===== src/rtl/flag_stack_reg.sv =====
// ---------------------------------------------------------------------------
// flag_stack_reg
//
// Condition-flag register with per-bit update enables and a LIFO save/restore
// stack that preserves flag context across interrupts and calls. It sits
// between the ALU flag outputs and the branch-condition logic.
//
// Parameters
//   NFLAGS : number of flag bits (default ordering bit2=N, bit1=V, bit0=Z)
//   DEPTH  : save-stack entries (>= 1)
//   CW     : width of the occupancy count, derived from DEPTH
//
// Ports
//   clk       : system clock, all state updates on the rising edge
//   rst_n     : synchronous reset, active HIGH (1 = reset)
//   flags_in  : new flag values from the ALU
//   flag_wen  : per-bit update enable for flags_in
//   push      : save live flags onto the stack
//   pop       : restore live flags from the stack top
//   clr_err   : clear both sticky error flags
//   flags_out : live flag register
//   depth     : stack occupancy, 0..DEPTH
//   empty     : depth == 0
//   full      : depth == DEPTH
//   ovf_err   : sticky, push attempted while full
//   unf_err   : sticky, pop attempted while empty
// ---------------------------------------------------------------------------
module flag_stack_reg #(
    parameter int NFLAGS = 3,
    parameter int DEPTH  = 4,
    parameter int CW     = $clog2(DEPTH + 1)
) (
    input  logic              clk,
    input  logic              rst_n,
    input  logic [NFLAGS-1:0] flags_in,
    input  logic [NFLAGS-1:0] flag_wen,
    input  logic              push,
    input  logic              pop,
    input  logic              clr_err,
    output logic [NFLAGS-1:0] flags_out,
    output logic [CW-1:0]     depth,
    output logic              empty,
    output logic              full,
    output logic              ovf_err,
    output logic              unf_err
);

    // Stack index width; at least one bit so DEPTH=1 still has a legal index.
    localparam int AW = (DEPTH > 1) ? $clog2(DEPTH) : 1;

    // One decoded operation per cycle; the priority order of the decode
    // below resolves every push/pop/empty/full combination.
    typedef enum logic [2:0] {
        OP_HOLD,    // plain per-bit update (or nothing)
        OP_PUSH,    // save live flags, depth++
        OP_POP,     // restore from top, depth--
        OP_XCHG,    // swap live flags with stack top, depth unchanged
        OP_OVF,     // push while full: error, update still applies
        OP_UNF      // pop while empty (with or without push): error, update applies
    } op_e;

    // -----------------------------------------------------------------------
    // State
    // -----------------------------------------------------------------------
    logic [NFLAGS-1:0] flags_q;
    logic [CW-1:0]     depth_q;
    logic              ovf_q;
    logic              unf_q;
    logic [NFLAGS-1:0] stack_mem [0:DEPTH-1];

    // -----------------------------------------------------------------------
    // Decode
    // -----------------------------------------------------------------------
    op_e               op;
    logic              empty_q;
    logic              full_q;
    logic [AW-1:0]     wr_idx;
    logic [AW-1:0]     top_idx;
    logic [NFLAGS-1:0] top_val;
    logic [NFLAGS-1:0] upd_val;

    logic [NFLAGS-1:0] flags_nxt;
    logic [CW-1:0]     depth_nxt;
    logic              ovf_set;
    logic              unf_set;

    always_comb begin
        empty_q = (depth_q == '0);
        full_q  = (depth_q == CW'(DEPTH));
        wr_idx  = AW'(depth_q);
        // Wraps when empty; the value is unused in that case because an
        // empty pop decodes to OP_UNF.
        top_idx = AW'(depth_q - CW'(1));
    end

    always_comb begin
        top_val = stack_mem[top_idx];
        upd_val = (flags_q & ~flag_wen) | (flags_in & flag_wen);
    end

    always_comb begin
        op = OP_HOLD;
        if (pop && empty_q) begin
            op = OP_UNF;
        end else if (pop && push) begin
            op = OP_XCHG;
        end else if (pop) begin
            op = OP_POP;
        end else if (push && full_q) begin
            op = OP_OVF;
        end else if (push) begin
            op = OP_PUSH;
        end
    end

    // -----------------------------------------------------------------------
    // Next-state
    // -----------------------------------------------------------------------
    always_comb begin
        flags_nxt = upd_val;
        depth_nxt = depth_q;
        ovf_set   = 1'b0;
        unf_set   = 1'b0;
        unique case (op)
            OP_HOLD: ;
            OP_PUSH: depth_nxt = depth_q + CW'(1);
            OP_POP: begin
                // Restore overrides any per-bit update in the same cycle.
                flags_nxt = top_val;
                depth_nxt = depth_q - CW'(1);
            end
            OP_XCHG: flags_nxt = top_val;
            OP_OVF:  ovf_set   = 1'b1;
            OP_UNF:  unf_set   = 1'b1;
            default: ;
        endcase
    end

    // -----------------------------------------------------------------------
    // Registers
    // -----------------------------------------------------------------------
    always_ff @(posedge clk) begin
        if (rst_n) begin
            flags_q <= '0;
            depth_q <= '0;
            ovf_q   <= 1'b0;
            unf_q   <= 1'b0;
        end else begin
            flags_q <= flags_nxt;
            depth_q <= depth_nxt;
            // Set beats clear when both happen in the same cycle.
            ovf_q   <= ovf_set | (ovf_q & ~clr_err);
            unf_q   <= unf_set | (unf_q & ~clr_err);
        end
    end

    // Stack storage is not reset: a reset zeroes depth, so stale entries are
    // never read back before being overwritten by a push.
    always_ff @(posedge clk) begin
        if (!rst_n) begin
            if (op == OP_PUSH) begin
                stack_mem[wr_idx] <= flags_q;
            end else if (op == OP_XCHG) begin
                stack_mem[top_idx] <= flags_q;
            end
        end
    end

    // -----------------------------------------------------------------------
    // Outputs (all derived from registered state)
    // -----------------------------------------------------------------------
    always_comb begin
        flags_out = flags_q;
        depth     = depth_q;
        empty     = empty_q;
        full      = full_q;
        ovf_err   = ovf_q;
        unf_err   = unf_q;
    end

endmodule

===== config.mk =====
export PLATFORM = ihp-sg13g2
export DESIGN_NAME = flag_stack_reg
export DESIGN_NICKNAME = d
export VERILOG_FILES = /design/src/rtl/flag_stack_reg.sv
export SDC_FILE = /design/constraint.sdc
export NUM_CORES = 1
export LEC_CHECK = 0
export ABC_AREA = 1
export ABC_CLOCK_PERIOD_IN_PS = 1300
export BUFFER_PORTS_ARGS = -buffer_cell sg13g2_buf_2
export CORE_AREA = 18 18 110 113
export CTS_BUF_LIST = sg13g2_buf_16
export DETAILED_ROUTE_END_ITERATION = 10
export DIE_AREA = 0 0 128 131
export PLACE_DENSITY = 0.41
export SKIP_LAST_GASP = 1
export SLEW_MARGIN = 30
export SYNTH_ARGS = -nofsm -noshare
export SYNTH_HDL_FRONTEND = slang
export SYNTH_SLANG_ARGS = --single-unit

===== constraint.sdc =====
create_clock -name clk -period 1.3 [get_ports clk]
set_input_delay 0.13 -clock clk [delete_from_list [all_inputs] [get_ports clk]]
set_output_delay 0.13 -clock clk [all_outputs]
set_load 0.005 [all_outputs]

==> results of run 1 <==
## timing repair
| item | in CTS | in global routing |
|---|---|---|
| setup endpoints to repair | 0 | 12 |
| endpoints found under the hold margin | 0 | 0 |
| resized for setup | 0 | 1 |
| setup buffers | 0 | 3 |
## Yosys cell counts
| master | instances |
|---|---|
| nor2b_2 | 2 |
| nor2_2 | 2 |
| buf_8 | 1 |
| a21oi_1 | 8 |
| nor3_1 | 3 |
| nor2_1 | 10 |
| inv_1 | 13 |
| nor4_1 | 3 |
| dfrbpq_1 | 20 |
| nand3_1 | 20 |
| nand4_1 | 2 |
| nand2_1 | 40 |
| nand2_2 | 6 |
| o21ai_1 | 4 |
| a22oi_1 | 3 |
| nand2b_1 | 3 |
| tiehi | 1 |
| nor2b_1 | 9 |
## flip-flops by register name (all words and copies together), names as in the netlist
name / count
depth: 3
flags_out: 3
ovf_err: 1
stack_mem: 12
unf_err: 1
## worst max-delay path, cell delays in order, from the launching register on
cell and delay [ns]:
dfrbpq_1 0.24, nor2_2 0.10, nand2_2 0.07, nand3_1 0.19, nand2_2 0.11, nor2b_2 0.19, nand3_1 0.11, nand2_1 0.05
## layer usage
metal | global-route usage | wire (µm)
Metal5 | 0 | 0
Metal3 | 0.0579 | 1810
Metal4 | 0.000823 | 78
Metal2 | 0.104 | 2490
## cells by family after synthesis
group,synth area share
flops,0.473
simple gates,0.409
other cells,0.00351
buf+inv,0.0456
compound gates,0.0683
## area by class of cell
class / instances / area [µm²] / share of cell area
clock buffers: 5 / 227 / 0.0855
inverters: 13 / 70.8 / 0.0267
repair buffers: 28 / 240 / 0.0903
flip-flops and latches: 20 / 982 / 0.370
multi-input cells: 115 / 989 / 0.373
tie cells: 20 / 145 / 0.0547
## metrics by stage
stage          instances  worst slack [ns]  hold slack, ns   util
2_1_floorplan        169             0.274           0.235      -
3_3_place_gp         193             0.146           0.279  0.289
3_5_place_dp         193            0.0821           0.284  0.289
4_1_cts              198            0.0790           0.196  0.316
5_1_grt              201          0.000673           0.209  0.319
6_report             201             0.122           0.207  0.319
## worst max path at each step
stage             start               to  slack (ns)
6_report       depth[1]  stack_mem[0][2]        0.12
5_1_grt        depth[1]  stack_mem[0][2]      0.0007
4_1_cts        depth[0]  stack_mem[0][2]        0.08
3_5_place_dp   depth[0]  stack_mem[0][2]        0.08
3_3_place_gp   depth[0]  stack_mem[3][1]        0.15
2_1_floorplan  depth[0]  stack_mem[2][0]        0.27
## power breakdown
group | switching (mW) | internal, mW | total (mW)
registers | 0.0785 | 1.07 | 1.15
clock network | 0.198 | 0.559 | 0.757
logic | 0.225 | 0.175 | 0.400
==> summary.md, run 1 <==
| Metric | Value |
|---|---|
| Outcome | `finished clean` |
| Antenna cell count | `0` |
| Commonest non-fill, non-tap cells in the layout | `nand2_1 (40), nand3_1 (20), tiehi (20), buf_2 (20), dfrbpq_1 (19)` |
| Share of the synthesized area in the top cell type | `0.473` |
| Hold Buf Count CTS | `0` |
| Later-pin clock latency in the skew report | `0.13 ns` |
| Routed Antenna Nets | `0` |
| Clock skew | `0.00154 ns` |
| CTS tree | `done` |
| Netlist cell types | `18` |
| Crit path time final | `approximately 1.2 ns` |
| Pwr/cell area | `869 mW/mm²` |
| Min-delay src | `clr_err` |
| Routed Wire Length | `4370 µm` |
| Fill cells | `574` |
| CTS Root Cell | `buf_16` |
| Max Buffers Root-to-Sink | `2` |
| GR Overflow Total | `0` |
| RSZ-0062 raised after global routing | `no` |
| Vias/cell | `5.52` |
| Worst Setup End Kind | `flop` |
| Via count | `1109` |
| CTS Buf Count | `5` |
| Total track usage | `0.0394` |
| Rel. slew slack | `0.921` |
| Nets | `214` |
| Area leader, netlist | `dfrbpq_1` |
| Critical path arrival | `1.19 ns` |
| Worst vdd ir | `between 3 and 4 mV` |
| Final setup fails | `0` |
| Syn Area/Cell | `13.8 µm²` |
| Final Hold Viols | `0` |
| Die ar. | `0.0168 mm²` |
| Worst r2r src | `depth[1]` |
| Most common cell after layout, fill and taps aside | `nand2_1` |
| Number of global-route vias before repair | `1118` |
| Critical path startpoint category | `flop` |
| Post-DP HPWL | `3500 µm` |
| CP required | `1.32 ns` |
| CTS H-tree depth | `2` |
| DRC viols | `0` |
| WL/cell | `about 22 µm` |
| Worst Hold Depth | `4` |
| First-pass GRT wire length | `7060 µm` |
| Hold Path Sink | `unf_err` |
| MaxCap Viol Count | `0` |
| Part of the cycle the worst path needs | `0.906` |
| Core area | `0.00832 mm²` |
| Maximum clock rate | `849 MHz` |
| Final instance area | `between 0.002 and 0.003 mm²` |
| Reg2Reg Setup Slack | `0.12 ns` |
| Port-buffer cells | `20` |
| Post-synthesis register bit count | `20` |
| Setup_tns | `0 ns` |
| Slew Viols, Final | `0` |
| Final Total Pwr | `2.30 mW` |
| Initial Util | `0.249` |
| Worst R2R End | `stack_mem[0][2]` |
| Initial antenna violation count | `0` |
| Pins over their fanout limit | `0` |
| Largest cells by area after synthesis | `dfrbpq_1 (47%), nand2_1 (14%), nand3_1 (8.8%)` |
| Clock transition at path regs | `0.02 ns` |
| Initial DRC Count | `65` |
| Tap cells | `0` |
| Synthesized cell area | `0.00207 mm²` |
| Fraction of layout cells with a size suffix above 1 | `0.179` |
| Area growth from synthesis to layout | `28.1%` |
| # rows | `24` |
| Chip Height | `roughly 130 µm` |
| Drt first pass iters | `4` |
| Leakage | `362 nW` |
| CP Class | `reg -> reg` |
| Worst Reg-to-Reg Cells | `7` |
| Post-Synthesis Cells | `150` |
| Sequential area share after synthesis | `0.473` |
| Routability cong. | `0.451` |
| Largest net degree at the start of global routing | `9` |
| Synth Warn # | `1` |
| Die X | `approximately 130 µm` |
| Area post-placement | `0.00240 mm²` |
| Hold/Removal Path Class | `in -> reg` |
| Clock Sinks | `20` |
| Slew @ Worst Pin | `roughly 0.2 ns` |
| Critical path peak fanout | `6` |
| I/O pins | `21` |
(Power assumes the default switching activity.)
==> run 2: changes to the inputs <==
- CELL_PAD_IN_SITES_DETAIL_PLACEMENT: default -> 2
- CELL_PAD_IN_SITES_GLOBAL_PLACEMENT: default -> 2
- PLACE_DENSITY: 0.41 -> 0.6
==> summary.md, run 2 (synthesis gave the netlist of run 1 again) <==
| Metric | Value |
|---|---|
| Slew @ Worst Pin | `0.187 ns` |
| CP Class | `reg -> reg` |
| Outcome | `finished clean` |
| DP Cell Count | `195` |
| Worst Hold Depth | `4` |
| MaxCap Viol Count | `0` |
| First-pass GRT wire length | `8010 µm` |
| Critical path arrival | `1.18 ns` |
| Part of the cycle the worst path needs | `0.901` |
| Drt first pass iters | `4` |
| Tap cells | `0` |
| CTS Buf Count | `5` |
| Maximum clock rate | `854 MHz` |
| Clock transition at path regs | `0.02 ns` |
| Initial antenna violation count | `0` |
| Nets | `218` |
| Later-pin clock latency in the skew report | `0.13 ns` |
| # rows | `24` |
| Initial DRC Count | `40` |
| Number of global-route vias before repair | `1218` |
| Via count | `roughly 1100` |
| Routed Wire Length | `5060 µm` |
| Routability cong. | `0.489` |
| Fraction of layout cells with a size suffix above 1 | `0.195` |
| Leakage | `between 300 and 400 nW` |
| Routed Antenna Nets | `0` |
| Slew Viols, Final | `0` |
| Register bank with the most flops | `stack_mem` |
| Final cell count without fillers | `205` |
| Chip Height | `131 µm` |
| Die X | `128 µm` |
| Max reg flops | `12` |
| Die ar. | `around 0.017 mm²` |
| Commonest non-fill, non-tap cells in the layout | `nand2_1 (39), nand3_1 (20), tiehi (20), buf_2 (20), dfrbpq_1 (19)` |
| Clock skew | `0.00277 ns` |
| Worst vdd ir | `roughly 4.6 mV` |
| Pwr/cell area | `860 mW/mm²` |
| Initial Util | `0.249` |
| Post-DP HPWL | `4140 µm` |
| Antenna cell count | `0` |
| DRC viols | `0` |
| Clock Sinks | `20` |
| Final setup fails | `0` |
| Rel. slew slack | `0.925` |
| Crit path time final | `1.17 ns` |
| Fill cells | `620` |
| Critical path startpoint category | `flop` |
| Most common cell after layout, fill and taps aside | `nand2_1` |
| WL/cell | `24.7 µm` |
| CTS H-tree depth | `2` |
| Total track usage | `0.0447` |
| Largest net degree at the start of global routing | `9` |
| I/O pins | `21` |
| Vias/cell | `5.39` |
| Worst hold slack | `0.222 ns` |
| Area growth from synthesis to layout | `30.8%` |
| Critical path peak fanout | `5` |
| Core area | `between 0.008 and 0.009 mm²` |
| GR Overflow Total | `0` |
| CTS tree | `done` |
| Port-buffer cells | `20` |
| Max Buffers Root-to-Sink | `2` |
| Pins over their fanout limit | `0` |
| Hold/Removal Path Class | `in -> reg` |
| Hold Buf Count CTS | `0` |
| CTS Root Cell | `buf_16` |
| Setup_tns | `0 ns` |
| CP required | `1.31 ns` |
| Worst Setup End Kind | `flop` |
| Final Hold Viols | `0` |
| Worst Reg-to-Reg Cells | `9` |
-- run 2: cell count changes in the layout (fill, tap and decap cells not counted), sizes merged --
cell,change
buf,+4
-- run 2: metal layers --
metal	routed length, µm	GRT usage	vias up	share of wire
Metal1	-	-	602	-
Metal2	2880	0.117	495	0.57
Metal3	2090	0.0672	7	0.41
Metal4	86	0	0	0.017
Metal5	0	0	-	0
-- run 2: report_power, final --
group / switching [mW] / total [mW] / internal, mW
Clock: 0.201 / 0.760 / 0.559
Combinational: 0.241 / 0.421 / 0.181
Sequential: 0.0757 / 1.15 / 1.07
Total: 0.517 / 2.33 / 1.81
-- run 2: final timing paths --
check	startpoint	endpoint	slack, ns
hold / removal	clr_err	ovf_err	0.22
setup reg to reg	depth[0]	stack_mem[1][0]	0.13
hold reg to reg	stack_mem[3][0]	stack_mem[3][0]	0.28
setup / recovery	depth[0]	stack_mem[1][0]	0.13
-- run 2: layout make-up --
type,instances,area [µm²],share of cell area
multi-input combinational,115,992,0.367
sequential,20,982,0.363
timing repair buffer,32,290,0.107
clock buffer,5,227,0.0838
tie,20,145,0.0536
inverter,13,70.8,0.0261
-- run 2: critical path, stage by stage, from the launching register on --
cell and delay, ns:
dfrbpq_1 0.21, nand2_2 0.07, inv_1 0.06, nor2_1 0.16, nand3_1 0.14, nand2_1 0.11, nand3_1 0.10, buf_4 0.10
nand2_1 0.04, nand2_1 0.05
-- run 2: per-stage QoR --
stage                     instance area (µm²)   util  worst slack, ns  power (mW)
after floorplan                          2210      -            0.274        1.39
after global routing                     2710  0.325          -0.0249        2.46
final                                    2710  0.325            0.129        2.33
after detailed placement                 2420  0.291           0.0382        1.57
after global placement                   2420  0.291           0.0508        1.55
after CTS                                2640  0.318           0.0253        2.34
-- run 2: repair_timing --
item	in CTS	in global routing
resized for setup	0	2
setup buffers	0	5
setup endpoints to repair	0	12
==> run 3: changes to the inputs <==
- CORE_AREA: 18 18 110 113 -> 18 18 96 99
- DIE_AREA: 0 0 128 131 -> 0 0 114 117
- PLACE_DENSITY: 0.6 -> 0.8
==> summary.md, run 3 (synthesis gave the netlist of run 1 again) <==
| Metric | Value |
|---|---|
| # rows | `21` |
| Core area | `about 0.006 mm²` |
| Final cell count without fillers | `about 200` |
| Post-layout util | `0.433` |
| Routability cong. | `0.461` |
| Hold Buf Count CTS | `0` |
| Rel. slew slack | `0.912` |
| Critical path peak fanout | `6` |
| Worst Setup End Kind | `flop` |
| DRC viols | `0` |
| Final Total Pwr | `2.34 mW` |
| Max reg flops | `12` |
| Initial Util | `0.335` |
| DRT Metal2 WL | `3160 µm` |
| Final instance area | `0.00267 mm²` |
| Worst hold slack | `0.212 ns` |
| Metal4 Routed Length | `around 140 µm` |
| Final setup fails | `0` |
| Largest net degree at the start of global routing | `9` |
| Commonest non-fill, non-tap cells in the layout | `nand2_1 (40), buf_2 (21), nand3_1 (20), tiehi (20), dfrbpq_1 (17)` |
| WL/cell | `25.6 µm` |
| Initial antenna violation count | `0` |
| Max Buffers Root-to-Sink | `2` |
| CTS H-tree depth | `2` |
| Part of the cycle the worst path needs | `0.877` |
| Register bank with the most flops | `stack_mem` |
| Drt first pass iters | `4` |
| CP Class | `reg -> reg` |
| Maximum clock rate | `a little under 900 MHz` |
| Critical path startpoint category | `flop` |
| Area post-placement | `approximately 0.0024 mm²` |
| Port-buffer cells | `20` |
| Fraction of layout cells with a size suffix above 1 | `0.197` |
| Worst vdd ir | `8.85 mV` |
| Later-pin clock latency in the skew report | `0.13 ns` |
| Chip Height | `117 µm` |
| Via count | `1114` |
| MaxCap Viol Count | `0` |
| Initial DRC Count | `27` |
| Area growth from synthesis to layout | `29.2%` |
| Pre-CTS setup slack | `between 0.07 and 0.08 ns` |
| DP Cell Count | `between 150 and 200` |
| CP required | `1.31 ns` |
| Leakage | `222 nW` |
| Antenna cell count | `0` |
| Number of global-route vias before repair | `~1200` |
| Nets | `216` |
| Clock skew | `around 0.00029 ns` |
| CTS tree | `done` |
| Most common cell after layout, fill and taps aside | `nand2_1` |
| Critical path arrival | `1.15 ns` |
| Vias/cell | `5.49` |
| Die ar. | `between 0.01 and 0.015 mm²` |
| Hold/Removal Path Class | `in -> reg` |
| Setup_tns | `0 ns` |
| RSZ-0062 raised after global routing | `no` |
| I/O pins | `21` |
| Pins over their fanout limit | `0` |
| Slew Viols, Final | `0` |
| Clock Sinks | `20` |
| CTS Root Cell | `buf_16` |
| Tap cells | `0` |
| Die X | `approximately 110 µm` |
| Fill cells | `444` |
| Slew @ Worst Pin | `0.220 ns` |
| Routed Antenna Nets | `0` |
| Outcome | `finished clean` |
| Routed Wire Length | `5200 µm` |
| First-pass GRT wire length | `8090 µm` |
| Clock transition at path regs | `~0.02 ns` |
| Total track usage | `0.0556` |
| GR Overflow Total | `0` |
| Crit path time final | `1.14 ns` |
| Post-DP HPWL | `4070 µm` |
| CTS Buf Count | `5` |
| Final setup margin | `0.160 ns` |
| Final Hold Viols | `0` |
| Pwr/cell area | `874 mW/mm²` |
| Routed wl Metal3 | `1900 µm` |
## run 3: final timing paths
check / to / cells past startpoint / start / slack (ns)
setup reg to reg: stack_mem[0][0] / 7 / depth[2] / 0.16
hold reg to reg: stack_mem[1][0] / 2 / stack_mem[1][0] / 0.29
setup / recovery: stack_mem[0][0] / 7 / depth[2] / 0.16
hold / removal: unf_err / 4 / clr_err / 0.21
## run 3: per-layer routing
metal | GRT usage | share of wire
Metal2 | 0.153 | 0.61
Metal3 | 0.0725 | 0.37
Metal4 | 0.00554 | 0.027
Metal5 | 0 | 0
## run 3: worst max-delay path, cell delays in order, from the launching register on
cell      delay (ns)
dfrbpq_2        0.20
inv_2           0.05
nand2_2         0.07
nand3_1         0.21
nand2_2         0.12
nor2b_2         0.19
nand3_1         0.12
nand2_1         0.05
## run 3: layout make-up
type,instances,area [µm²],share of cell area
timing repair buffer,30,256,0.0957
sequential,20,985,0.368
tie,20,145,0.0543
clock buffer,5,227,0.0848
inverter,13,72.6,0.0271
multi-input combinational,115,989,0.370
## run 3: what timing repair did
action                     CTS  global route
setup endpoints to repair    0            14
setup buffers                0             5
resized for setup            0             4
## run 3: where the power goes
group | total [mW] | switching [mW] | internal [mW]
Sequential | 1.15 | 0.0743 | 1.07
Combinational | 0.438 | 0.257 | 0.180
Clock | 0.754 | 0.195 | 0.559
Total | 2.34 | 0.527 | 1.81
